--- src/rtl/ext_bus_ctrl.sv ---
// ext_bus_ctrl
//   Turns a single-cycle request from the CPU core into a timed pad-level bus
//   cycle: address/qualifier setup, an operation strobe whose length is either
//   a fixed number of wait states or set by an external asynchronous opack
//   handshake, and a hold phase that returns completion (and timeout error)
//   status to the core.
//
// Ports
//   wb_clk_i, reset_n      : clock (rising edge) and asynchronous active-low reset
//   core_req               : request strobe, only looked at while idle
//   core_we/mio/dc         : write select, memory/IO select, data/control select
//   core_addr, core_wdata  : request address and write data
//   core_rdata             : read data, valid while core_ack is high
//   core_ack, core_err     : one-cycle completion pulse and its timeout flag
//   busy                   : high whenever a bus cycle is in progress
//   adr, dbus_out, oeb     : pad address, pad write data and its active-low enable
//   dbus_in                : pad read data
//   m_io, d_c, rw          : pad cycle qualifiers (rw=1 is a write)
//   opreq, wrp             : operation request strobe and write pulse
//   opack                  : external acknowledge, asynchronous to wb_clk_i

module ext_bus_ctrl #(
  parameter int ADDR_W      = 13,
  parameter int DATA_W      = 8,
  parameter int SETUP_CYC   = 1,
  parameter int WAIT_CYC    = 2,
  parameter int ACK_MODE    = 0,
  parameter int SYNC_STAGES = 2,
  parameter int TIMEOUT_CYC = 15
) (
  input  logic              wb_clk_i,
  input  logic              reset_n,
  input  logic              core_req,
  input  logic              core_we,
  input  logic              core_mio,
  input  logic              core_dc,
  input  logic [ADDR_W-1:0] core_addr,
  input  logic [DATA_W-1:0] core_wdata,
  output logic [DATA_W-1:0] core_rdata,
  output logic              core_ack,
  output logic              core_err,
  output logic              busy,
  output logic [ADDR_W-1:0] adr,
  input  logic [DATA_W-1:0] dbus_in,
  output logic [DATA_W-1:0] dbus_out,
  output logic              oeb,
  output logic              m_io,
  output logic              d_c,
  output logic              rw,
  output logic              opreq,
  output logic              wrp,
  input  logic              opack
);

  // One shared phase counter, wide enough for the longest phase.
  localparam int CNT_M1  = (SETUP_CYC > WAIT_CYC) ? SETUP_CYC : WAIT_CYC;
  localparam int CNT_MAX = (CNT_M1 > TIMEOUT_CYC) ? CNT_M1 : TIMEOUT_CYC;
  localparam int CNT_W   = $clog2(CNT_MAX) + 1;

  localparam logic [CNT_W-1:0] SETUP_LAST   = CNT_W'(SETUP_CYC - 1);
  localparam logic [CNT_W-1:0] WAIT_LAST    = CNT_W'(WAIT_CYC - 1);
  localparam logic [CNT_W-1:0] TIMEOUT_LAST = CNT_W'(TIMEOUT_CYC - 1);

  typedef enum logic [1:0] {
    IDLE,
    SETUP,
    STROBE,
    HOLD
  } state_t;

  state_t                 state_q, state_d;
  logic [CNT_W-1:0]       cnt_q, cnt_d;
  logic [SYNC_STAGES-1:0] sync_q;
  logic                   ack_sync;

  logic                   strobe_done;
  logic                   timed_out;
  logic                   hold_done;

  logic [ADDR_W-1:0]      adr_d;
  logic [DATA_W-1:0]      dbus_out_d;
  logic [DATA_W-1:0]      core_rdata_d;
  logic                   oeb_d, m_io_d, d_c_d, rw_d, opreq_d, wrp_d;
  logic                   core_ack_d, core_err_d, busy_d;

  assign ack_sync = sync_q[SYNC_STAGES-1];

  // opack comes from outside the clock domain; a plain shift-register
  // synchroniser gives the FSM a clean copy SYNC_STAGES edges later.
  always_ff @(posedge wb_clk_i or negedge reset_n) begin
    if (!reset_n) begin
      sync_q <= '0;
    end else begin
      sync_q <= {sync_q[SYNC_STAGES-2:0], opack};
    end
  end

  // State, phase counter and every output are registered here; all
  // decisions are made in the combinational block below.
  always_ff @(posedge wb_clk_i or negedge reset_n) begin
    if (!reset_n) begin
      state_q    <= IDLE;
      cnt_q      <= '0;
      adr        <= '0;
      dbus_out   <= '0;
      core_rdata <= '0;
      oeb        <= 1'b1;
      m_io       <= 1'b0;
      d_c        <= 1'b0;
      rw         <= 1'b0;
      opreq      <= 1'b0;
      wrp        <= 1'b0;
      core_ack   <= 1'b0;
      core_err   <= 1'b0;
      busy       <= 1'b0;
    end else begin
      state_q    <= state_d;
      cnt_q      <= cnt_d;
      adr        <= adr_d;
      dbus_out   <= dbus_out_d;
      core_rdata <= core_rdata_d;
      oeb        <= oeb_d;
      m_io       <= m_io_d;
      d_c        <= d_c_d;
      rw         <= rw_d;
      opreq      <= opreq_d;
      wrp        <= wrp_d;
      core_ack   <= core_ack_d;
      core_err   <= core_err_d;
      busy       <= busy_d;
    end
  end

  // Next-state and next-output logic. The registered rw doubles as the
  // latched write flag for the rest of the bus cycle. Outputs computed here
  // take effect on the edge that enters the corresponding state, so e.g.
  // opreq is already high in the first STROBE cycle.
  always_comb begin
    state_d      = state_q;
    cnt_d        = cnt_q;
    adr_d        = adr;
    dbus_out_d   = dbus_out;
    core_rdata_d = core_rdata;
    oeb_d        = oeb;
    m_io_d       = m_io;
    d_c_d        = d_c;
    rw_d         = rw;
    opreq_d      = opreq;
    wrp_d        = 1'b0;
    core_ack_d   = 1'b0;
    core_err_d   = 1'b0;
    strobe_done  = 1'b0;
    timed_out    = 1'b0;
    hold_done    = 1'b0;

    // A real acknowledge wins over a timeout landing in the same cycle.
    if (ACK_MODE == 0) begin
      strobe_done = (cnt_q == WAIT_LAST);
      hold_done   = 1'b1;
    end else begin
      strobe_done = ack_sync || (cnt_q == TIMEOUT_LAST);
      timed_out   = !ack_sync && (cnt_q == TIMEOUT_LAST);
      hold_done   = !ack_sync || (cnt_q == TIMEOUT_LAST);
    end

    case (state_q)
      IDLE: begin
        if (core_req) begin
          adr_d  = core_addr;
          rw_d   = core_we;
          m_io_d = core_mio;
          d_c_d  = core_dc;
          if (core_we) begin
            dbus_out_d = core_wdata;
            oeb_d      = 1'b0;
          end
          cnt_d   = '0;
          state_d = SETUP;
        end
      end
      SETUP: begin
        if (cnt_q == SETUP_LAST) begin
          opreq_d = 1'b1;
          wrp_d   = rw;
          cnt_d   = '0;
          state_d = STROBE;
        end else begin
          cnt_d = cnt_q + CNT_W'(1);
        end
      end
      STROBE: begin
        if (strobe_done) begin
          opreq_d    = 1'b0;
          core_ack_d = 1'b1;
          core_err_d = timed_out;
          if (!rw) begin
            core_rdata_d = dbus_in;
          end
          cnt_d   = '0;
          state_d = HOLD;
        end else begin
          cnt_d = cnt_q + CNT_W'(1);
        end
      end
      HOLD: begin
        // Only the data enable and direction are released; adr and the
        // m_io/d_c qualifiers keep their last values.
        if (hold_done) begin
          oeb_d   = 1'b1;
          rw_d    = 1'b0;
          cnt_d   = '0;
          state_d = IDLE;
        end else begin
          cnt_d = cnt_q + CNT_W'(1);
        end
      end
      default: begin
        state_d = IDLE;
      end
    endcase

    busy_d = (state_d != IDLE);
  end

endmodule

--- config.mk ---
export PLATFORM = ihp-sg13g2
export DESIGN_NAME = ext_bus_ctrl
export DESIGN_NICKNAME = d
export VERILOG_FILES = /design/src/rtl/ext_bus_ctrl.sv
export SDC_FILE = /design/constraint.sdc
export NUM_CORES = 1
export LEC_CHECK = 0
export ABC_AREA = 1
export ABC_CLOCK_PERIOD_IN_PS = 3100
export BUFFER_PORTS_ARGS = -buffer_cell sg13g2_buf_4
export CORE_ASPECT_RATIO = 0.6
export CORE_MARGIN = 20
export CORE_UTILIZATION = 44
export CTS_CLUSTER_DIAMETER = 60
export DETAILED_ROUTE_END_ITERATION = 16
export GPL_ROUTABILITY_DRIVEN = 0
export PLACE_DENSITY = 0.81
export SETUP_SLACK_MARGIN = 0.5
export SLEW_MARGIN = 0
export SYNTH_ARGS = -nofsm -noshare
export SYNTH_HDL_FRONTEND = slang
export SYNTH_SLANG_ARGS = --single-unit
--- constraint.sdc ---
create_clock -name wb_clk_i -period 3.1 [get_ports wb_clk_i]
set_clock_uncertainty 0.1 [all_clocks]
set_input_delay 0.155 -clock wb_clk_i [delete_from_list [all_inputs] [get_ports wb_clk_i]]
set_output_delay 0.155 -clock wb_clk_i [all_outputs]
set_load 0.02 [all_outputs]
After elaboration in Yosys (flattened, before gate mapping)
Cells that the tools add are included.
{ "word_totals": {"out_inout_bits": 38, "romBits": 0, "latchBits": 0, "register_bits": 44, "n_memories": 0, "mem_bits_rw": 0} }
{ "op_classes": {"multipliers": 0, "n_shift": 0, "bitwise": 1, "order_cmp": 0, "mux": 20, "n_reduce_logical": 11, "n_div": 0, "addsub": 1, "n_eq_ne": 8} }
{ "op_table": {"columns": ["cell", "count"], "rows": [
  ["case mux 5 bit (4 select lines)", 1],
  ["2-to-1 mux 5 bit", 3],
  ["AND reduction 3 bit", 4],
  ["2-to-1 mux 1 bit", 9],
  ["!= test 2 bit, second input constant", 4],
  ["case mux 2 bit (4 select lines)", 1],
  ["2-to-1 mux 2 bit", 3],
  ["case mux 1 bit (2 select lines)", 3],
  ["nonzero test 2 bit", 3],
  ["adder 5 x 1 -> 5 bit, second input constant", 1],
  ["== test 5 x 1 -> 1 bit, second input constant", 1],
  ["zero test 5 bit", 1],
  ["== test 2 bit, second input constant", 2],
  ["AND reduction 2 bit", 2],
  ["== test 2 x 1 -> 1 bit, second input constant", 1],
  ["zero test 2 bit", 1],
  ["NOT 1 bit", 1]
]} }

Depth between registers and ports, before layout
Gate-level depths: netlist (run 1).
{ "logic_depth": {"word_depth": 4, "depth_mapped": 7, "mapped_depth_nobuf": 7} }

Worst setup path before layout (run 1)
No wires, ideal clock.
{ "synth_timing": {"path_type": "register to register", "startpoint": "register state_q[0]", "endpoint": "register dbus_out[0]", "t_arrival_ns": 0.798, "path_stages_with_launch": 5, "setup_slack_ns": 2.083, "period_less_slack_ns": 1.017, "cell_sequence": "dfrbpq_1 -> nor3_2 -> nand2_2 -> buf_4 -> mux2_1"} }
{ "synth_via": {"elab_chain_len": 2} }
{ "synth_rtl": {"columns": ["element", "line", "rtl"], "rows": [
  ["from (decl)", "71", "state_t state_q, state_d;"],
  ["from (signal assigned)", "117", "state_q <= state_d;"],
  ["zero test 2 bit", "166", "case (state_q)"],
  ["AND reduction 3 bit (no source line)", null, null],
  ["to (signal assigned)", "120", "dbus_out <= dbus_out_d;"],
  ["to (decl)", "45", "output logic [DATA_W-1:0] dbus_out,"]
]} }
Every way passes these cells.
A chain may end at the register's enable or synchronous reset.

==> flow_summary.json, run 1 <==
{
  "worstHoldPathCells": 3,
  "die_area_sq_mm": 0.0164,
  "setup.worst_path.end_class": "asynchronous set/reset pin",
  "vias": 1428,
  "hp-class": "in2reg",
  "syn_avg_cell_area_sq_um": 20.8,
  "fin_util_pct": 68.3,
  "synth_seq_cells": 44,
  "fin_ws_ps": 1750,
  "required_ps": 3050,
  "initial_core_util_pct": 46.4,
  "crit_chain": "dlygate4sd3_1 > buf_4 > buf_1 > buf_1 > buf_1",
  "fillerInstances": 307,
  "power.density_mw_per_mm2": 455,
  "cp_max_fo": 8,
  "cts_buffers": 9,
  "final_cell_mix": "80 x buf_4, 44 x dfrbpq_1, 35 x nand2_1, 23 x mux2_1, 23 x dlygate4sd3_1",
  "fin_crit_ps": 1350,
  "overflow": 0,
  "final-setup-viol-count": 0,
  "peakVddDrop_v": 0.00574,
  "synth_cell_type_count": 21,
  "finalHoldViolCount": 0,
  "place.detailed.hpwl_mm": 5.45,
  "clockBufferDepth": 2,
  "clk_latency_ps": 230,
  "grt_first_pass_wirelength_mm": 10.3,
  "clock-sinks": 44,
  "cts_setup_buffers": 0,
  "clk_pin_slew_ps": 40,
  "dr_wl_metal3_mm": 3.42,
  "cp-start-kind": "input port",
  "r2r_slack_ps": 1910,
  "seq_area_frac_synth_pct": 64.7,
  "vias_per_cell": 5.23,
  "max_slew_margin_pct": 87.5,
  "drt_wl_total_mm": 7.20,
  "cp_slowest_cell": "dlygate4sd3_1",
  "max_stage_delay_ps": 350,
  "nets": 307,
  "arrival_ps": 1300,
  "portBuffers": 71,
  "multi_input_area_sq_mm": 0.00102,
  "nWellTaps": 0,
  "synth_area_leaders": "dfrbpq_1 65%, mux2_1 13%, nand2_1 7.6%, nand3_1 2.7%, inv_1 2.5%",
  "ios": 74,
  "clock_tree.root_cell": "buf_4",
  "grt_setup_unrepaired": "no",
  "cts_tree": "done",
  "wl_metal2_mm": 3.64,
  "p_leak_nw": 191,
  "rr_worst_depth": 5,
  "yosysTopAreaCellShare_pct": 64.7,
  "max-cap-violations": 0,
  "netlist_area_sq_mm": 0.00333,
  "syn2layout_area_growth_pct": 47.3,
  "grt.total_usage_pct": 6.01,
  "setup_tns_ps": 0,
  "drtIter0Drc": 36,
  "postRouteAntennaNets": 0,
  "ctsHtreeMaxLevel": 3,
  "wl_per_cell_um": 26.4,
  "antenna_found_initial": 0,
  "rows": 17,
  "die_h_um": 107,
  "coreArea_sq_mm": 0.00719,
  "antenna_cells": 0,
  "grt_max_degree": 9,
  "mostFrequentLayoutCell": "buf_4",
  "regArea_sq_mm": 0.00216,
  "crit_top_cell": "buf_1",
  "dr.pass1.iters": 4,
  "synth_top_area_cell": "dfrbpq_1",
  "whs_ps": 3.91,
  "pre_cts_ws_ps": 1880,
  "die_x_um": 152,
  "path_class": "in2async",
  "wl_metal4_um": 137,
  "grt_pass1_vias": 1465,
  "drv_fanout": 0,
  "yosysWarnings": 1,
  "fin_crit_sh_pct": 43.5,
  "syn_inst": 160,
  "outcome": "complete, no violations",
  "fmax_ghz": 0.741,
  "slew_violations": 0,
  "drive_gt1_share_pct": 30.8,
  "drc": 0,
  "tightest_slew_ps": 313,
  "synth_nets": 196
}
path summary, 6_finish.rpt:
path,endpoint,start
hold reg to reg,core_rdata[6],core_rdata[6]
hold / removal,core_rdata[4],dbus_in[4]
setup / recovery,dbus_out[7],reset_n
min in group asynchronous,core_rdata[6],reset_n
max in group wb_clk_i,core_rdata[0],state_q[1]
setup reg to reg,core_rdata[0],state_q[1]
critical path, delay by kind of cell:
family | cells | cell delay [ps]
buf+inv | 5 | 1150
metrics by stage:
step	cells	total power, mW	instance area [sq um]
after floorplan	160	1.61	3330
after global placement	237	1.97	4380
after detailed placement	237	1.99	4380
after CTS	256	2.23	4630
after global routing	273	2.34	4910
final	273	2.23	4910
layer usage:
layer | track usage, % | part of all wire [%] | vias to the layer above
Metal5 | 0 | 0 | -
Metal4 | 0 | 1.9 | 0
Metal3 | 10.4 | 48 | 17
Metal2 | 14.1 | 51 | 636
Metal1 | - | - | 775
synthesized netlist by cell type (all sizes together):
cell    count
buf         5
nor3        4
nand3b      1
o21ai       4
xnor2       2
nand3      10
nor2        6
nand2      36
nor2b       3
a21oi       3
dfrbpq     44
inv        16
mux2       23
tielo       1
nand2b      2
cell type report:
cell class              instances  area share (%)
flip-flops and latches         44            43.9
repair buffers                105            30.3
multi-input cells              94            20.7
clock buffers                   9            2.66
inverters                      16            1.81
clock inverters                 4           0.444
tie cells                       1           0.148
kinds of logic (layout without fill, tap and decap cells):
| family | after synthesis | in the layout | share of synthesized area, % |
|---|---|---|---|
| compound gates | 7 | 7 | 1.91 |
| buf+inv | 21 | 134 | 4.52 |
| mux | 23 | 23 | 12.5 |
| flops | 44 | 44 | 64.7 |
| xor+xnor | 2 | 2 | 0.871 |
| simple gates | 62 | 62 | 15.3 |
| other cells | 1 | 1 | 0.218 |
registers in the layout, summed over array words and instances (netlist names):
name / count
adr: 13
core_rdata: 8
dbus_out: 8
cnt_q: 5
state_q: 2
busy: 1
core_ack: 1
d_c: 1
m_io: 1
oeb: 1
opreq: 1
rw: 1
wrp: 1
power breakdown:
part	total [mW]	internal (mW)	switching [mW]
logic	0.779	0.410	0.369
clock network	0.234	0.110	0.124
registers	1.22	1.12	0.0960
total	2.23	1.64	0.588
repair_timing:
action,4_1_cts,5_1_grt
resized for setup,0,0
hold buffers,6,17
endpoints found under the hold margin,7,17
Power figures use the tool's default switching activity.
==> run 2, diff against run 1 <==
ABC_CLOCK_PERIOD_IN_PS = 1300   (was 3100)
clock period = 1.3 ns   (was 3.1 ns; I/O delays follow)
==> run 2 against run 1 <==
Clock power up 150%; hold slack better by 58 ps; critical path depth increased by 1; critical endpoint is now core_rdata[5].
==> flow_summary.json, run 2 (synthesis results as in run 1) <==
{
  "grt_max_degree": 9,
  "die_x_um": 152,
  "required_ps": 1310,
  "largest_register_ff_count": 13,
  "mostFrequentLayoutCell": "buf_4",
  "drc": 0,
  "peakVddDrop_v": 0.0138,
  "pre_cts_ws_ps": 242,
  "antenna_cells": 0,
  "dr.pass1.iters": 4,
  "setup.worst_path.end_class": "flop",
  "grt.total_usage_pct": 6.84,
  "hp-class": "in2reg",
  "portBuffers": 71,
  "finalPower_mw": 5.92,
  "fin_ws_ps": 242,
  "max_slew_margin_pct": 90.3,
  "vias_per_cell": 5.60,
  "power.density_mw_per_mm2": 1050,
  "wl_per_cell_um": 29.9,
  "ios": 74,
  "vias": 1754,
  "finalHoldViolCount": 0,
  "cts_buffers": 9,
  "coreArea_sq_mm": 0.00719,
  "die_h_um": 107,
  "nWellTaps": 0,
  "initial_core_util_pct": 46.4,
  "fmax_ghz": 0.945,
  "grt_setup_unrepaired": "yes",
  "drt_wl_total_mm": 9.36,
  "ctsHtreeMaxLevel": 3,
  "fin_crit_ps": 1060,
  "cp-startpoint": "state_q[0]",
  "outcome": "complete, no violations",
  "fin_util_pct": 78.2,
  "clock_tree.root_cell": "buf_4",
  "regArea_sq_mm": 0.00217,
  "clk_pin_slew_ps": 50,
  "multi_input_area_sq_mm": 0.00111,
  "cp_max_fo": 6,
  "arrival_ps": 1070,
  "drive_gt1_share_pct": 43.8,
  "tightest_slew_ps": 244,
  "cts_tree": "done",
  "drtIter0Drc": 84,
  "grt_first_pass_wirelength_mm": 12.0,
  "drv_fanout": 0,
  "p_leak_nw": 165,
  "final_cell_mix": "82 x buf_4, 37 x dfrbpq_1, 32 x dlygate4sd3_1, 23 x mux2_1, 23 x buf_1",
  "nets": 347,
  "die_area_sq_mm": 0.0164,
  "syn2layout_area_growth_pct": 68.6,
  "r2r_slack_ps": 240,
  "cp-start-kind": "flop",
  "max-cap-violations": 0,
  "clock-sinks": 44,
  "setup_tns_ps": 0,
  "postRouteAntennaNets": 0,
  "overflow": 0,
  "antenna_found_initial": 0,
  "reg2reg_from": "state_q[0]",
  "hp-start": "core_req",
  "rows": 17,
  "regMostFlops": "adr",
  "fin_crit_sh_pct": 81.4,
  "path_class": "reg2reg",
  "clk_latency_ps": 230,
  "final-setup-viol-count": 0,
  "clockBufferDepth": 2,
  "place.detailed.hpwl_mm": 5.41,
  "fillerInstances": 242,
  "largestRegisters": "adr (13), core_rdata (8), dbus_out (8)",
  "grt_pass1_vias": 1672,
  "slew_violations": 0
}
run 2: changes by cell type in the layout (fill, tap and decap cells not counted), moves of 3 or more:
cell	change
nand2_2	+15
inv_2	+3
buf_16	+3
inv_1	-5
dfrbpq_1	-7
buf_8	+4
dlygate4sd3_1	+9
buf_2	+10
dfrbpq_2	+7
nand2_1	-15
buf_1	+12
run 2: final timing paths:
check,to,cells past startpoint
min in group asynchronous,wrp,2
max in group asynchronous,core_rdata[6],2
max reg2reg,core_rdata[5],6
min reg2reg,core_rdata[1],2
min,cnt_q[3],5
max,core_rdata[5],6
run 2: cell type report:
cell class / count / share of cell area [%]
sequential: 44 / 38.6
timing repair buffer: 145 / 36.9
inverter: 16 / 2.00
clock buffer: 9 / 2.33
clock inverter: 4 / 0.388
tie: 1 / 0.129
multi-input combinational: 94 / 19.7
run 2: report_power, final:
group | total (mW) | internal (mW) | switching (mW)
combinational | 2.40 | 1.30 | 1.10
clock | 0.580 | 0.264 | 0.316
sequential | 2.94 | 2.69 | 0.252
run 2: through the flow:
stage	hold slack, ps	std cells	cell area (sq um)
CTS	-15.7	300	5330
finish	62.1	313	5620
global placement	142	239	4420
detailed placement	145	239	4420
floorplan	62.0	160	3360
global route	58.9	313	5620
run 2: critical path, stage by stage, from the launching register on:
cell      delay, ps
dfrbpq_2        210
inv_2            40
nand2_2          70
nor3_2          160
buf_2           160
nand3_1         140
nand2_1          50
run 2: metal layers:
layer / track usage [%] / wire length (um) / share of wire [%] / vias to the layer above
Metal4: 0 / 271 / 2.9 / 0
Metal5: 0 / 0 / 0 / -
Metal3: 11.8 / 4160 / 44 / 52
Metal1: - / - / - / 855
Metal2: 16.1 / 4930 / 53 / 847
run 2: what timing repair did:
action | CTS | global route
setup buffers | 16 | 13
pin swaps | 11 | 13
endpoints found under the hold margin | 37 | 0
setup endpoints to repair | 43 | 44
gates resized for setup | 26 | 28
hold buffers | 32 | 0
==> run 3, diff against run 2 <==
ABC_CLOCK_PERIOD_IN_PS = 900   (was 1300)
PLACE_DENSITY = 0.84   (was 0.81)
clock period = 0.9 ns   (was 1.3 ns; I/O delays follow)
==> run 3 against run 2 <==
The flow now finishes with violations (negative hold slack, negative setup slack); combinational power increased by 88%; clock power increased by 52%; utilization increased by 2.0 points; hold slack got worse by 180 ps; power increased by 67%; fmax increased by 7.3%; final area increased by 2.6%; critical path depth decreased by 2; sequential share of layout area increased by 0.098 points; critical endpoint is now adr[4]; largest cell class unchanged.
==> flow_summary.json, run 3 (synthesis results as in run 1) <==
{
  "die_h_um": 107,
  "mostFrequentLayoutCell": "buf_1",
  "peakVddDrop_v": 0.0175,
  "crit_chain": "nor3_2 > buf_8 > buf_16 > mux2_1",
  "drc": 0,
  "whs_ps": -118,
  "fmax_ghz": 1.01,
  "max-cap-violations": 0,
  "initial_core_util_pct": 46.4,
  "ctsHtreeMaxLevel": 3,
  "clock_tree.root_cell": "buf_4",
  "wl_metal4_um": 125,
  "fin_crit_sh_pct": 110,
  "final-setup-viol-count": 36,
  "grt.total_usage_pct": 7.34,
  "arrival_ps": 1000,
  "clk_latency_ps": 230,
  "path_class": "reg2reg",
  "cp-start-kind": "flop",
  "cts_tree": "done",
  "dr_wl_metal3_mm": 4.09,
  "clock-sinks": 44,
  "largest_register_ff_count": 13,
  "grt_pass1_vias": 1729,
  "final_cell_mix": "59 x buf_1, 45 x buf_4, 45 x buf_8, 41 x dfrbpq_2, 25 x nand2_1",
  "max_slew_margin_pct": 93.0,
  "finalHoldViolCount": 33,
  "vias_per_cell": 5.15,
  "p_leak_nw": 163,
  "tightest_slew_ps": 176,
  "nets": 353,
  "dr.pass1.iters": 4,
  "cp_slowest_cell": "dfrbpq_2",
  "largestRegisters": "adr (13), core_rdata (8), dbus_out (8)",
  "overflow": 0,
  "cts_buffers": 9,
  "antenna_found_initial": 0,
  "die_x_um": 152,
  "drv_fanout": 0,
  "slew_violations": 0,
  "max_stage_delay_ps": 210,
  "hp-class": "in2reg",
  "rows": 17,
  "grt_max_degree": 9,
  "portBuffers": 71,
  "clk_pin_slew_ps": 50,
  "violations": "negative hold slack, negative setup slack",
  "wl_per_cell_um": 28.7,
  "nWellTaps": 0,
  "clockBufferDepth": 2,
  "wl_metal2_mm": 5.04,
  "fin_crit_ps": 986,
  "ios": 74,
  "power.density_mw_per_mm2": 1720,
  "required_ps": 910,
  "fin_util_pct": 80.2,
  "grt_first_pass_wirelength_mm": 12.9,
  "rr_worst_depth": 4,
  "fin_ws_ps": -85.6,
  "syn2layout_area_growth_pct": 73.0,
  "postRouteAntennaNets": 0,
  "stdcell_area_sq_mm": 0.00576,
  "outcome": "complete, but fails checks",
  "cp_max_fo": 6,
  "drive_gt1_share_pct": 54.0,
  "place.detailed.hpwl_mm": 5.67,
  "antenna_cells": 0,
  "drtIter0Drc": 113,
  "setup.worst_path.end_class": "flop",
  "placed_area_sq_mm": 0.00463,
  "coreArea_sq_mm": 0.00719,
  "drt_wl_total_mm": 9.25,
  "grt_setup_unrepaired": "yes",
  "worstHoldPathCells": 3,
  "regMostFlops": "adr",
  "die_area_sq_mm": 0.0164,
  "vias": 1657
}
run 3: cell types whose count changed in the layout (fill, tap and decap cells not counted), moves of 32 or more:
cell           delta
buf_8            +41
dfrbpq_2         +34
buf_4            -37
dlygate4sd3_1    -32
buf_1            +36
dfrbpq_1         -34
run 3: report_power, final:
group / internal (mW) / switching, mW / total, mW
registers: 4.03 / 0.481 / 4.51
clock network: 0.419 / 0.460 / 0.879
logic: 2.78 / 1.73 / 4.51
run 3: per-stage QoR:
stage	setup slack (ps)	hold WS [ps]	setup TNS, ps	std cells	power [mW]
2_1_floorplan	-109	42.0	-1860	160	5.58
4_1_cts	-41.4	-125	-771	304	9.34
6_report	-85.6	-118	-1630	322	9.90
5_1_grt	-130	-129	-3280	322	10.3
3_5_place_dp	-86.3	121	-915	256	7.12
3_3_place_gp	-48.4	120	-497	256	7.06
run 3: cell type report:
type                    count  area [sq um]
flip-flops and latches     44          2230
fillers                   234          1420
inverters                  16           105
clock inverters             4          21.8
multi-input cells          94          1090
repair buffers            151          2150
clock buffers              12           152
tie cells                   1          7.26
run 3: worst max-delay path: cells and delay by family (launching register included):
kind	cells	cell delay, ps
buffers and inverters	2	220
DFF	1	210
muxes	1	180
and+or+nand+nor	1	170
run 3: metal layers:
metal	track usage, %	vias to the layer above	part of all wire [%]
Metal5	0	-	0
Metal4	0	0	1.4
Metal3	11.9	20	44
Metal2	18.5	770	54
Metal1	-	867	-
run 3: what timing repair did:
| action | CTS | global route |
|---|---|---|
| hold endpoints to repair | 34 | 34 |
| endpoints found under the setup margin | 105 | 81 |
| setup buffers | 32 | 18 |
| pin swaps | 7 | 15 |
| gates resized for setup | 91 | 18 |
run 3: worst paths after layout:
path / startpoint / endpoint / slack, ps
setup / recovery: state_q[1] / adr[4] / -90
hold / removal: dbus_in[2] / core_rdata[2] / -120
setup reg to reg: state_q[1] / adr[4] / -90
hold reg to reg: core_rdata[5] / core_rdata[5] / 210
max in group asynchronous: reset_n / dbus_out[3] / 530
min in group asynchronous: reset_n / core_rdata[1] / -70
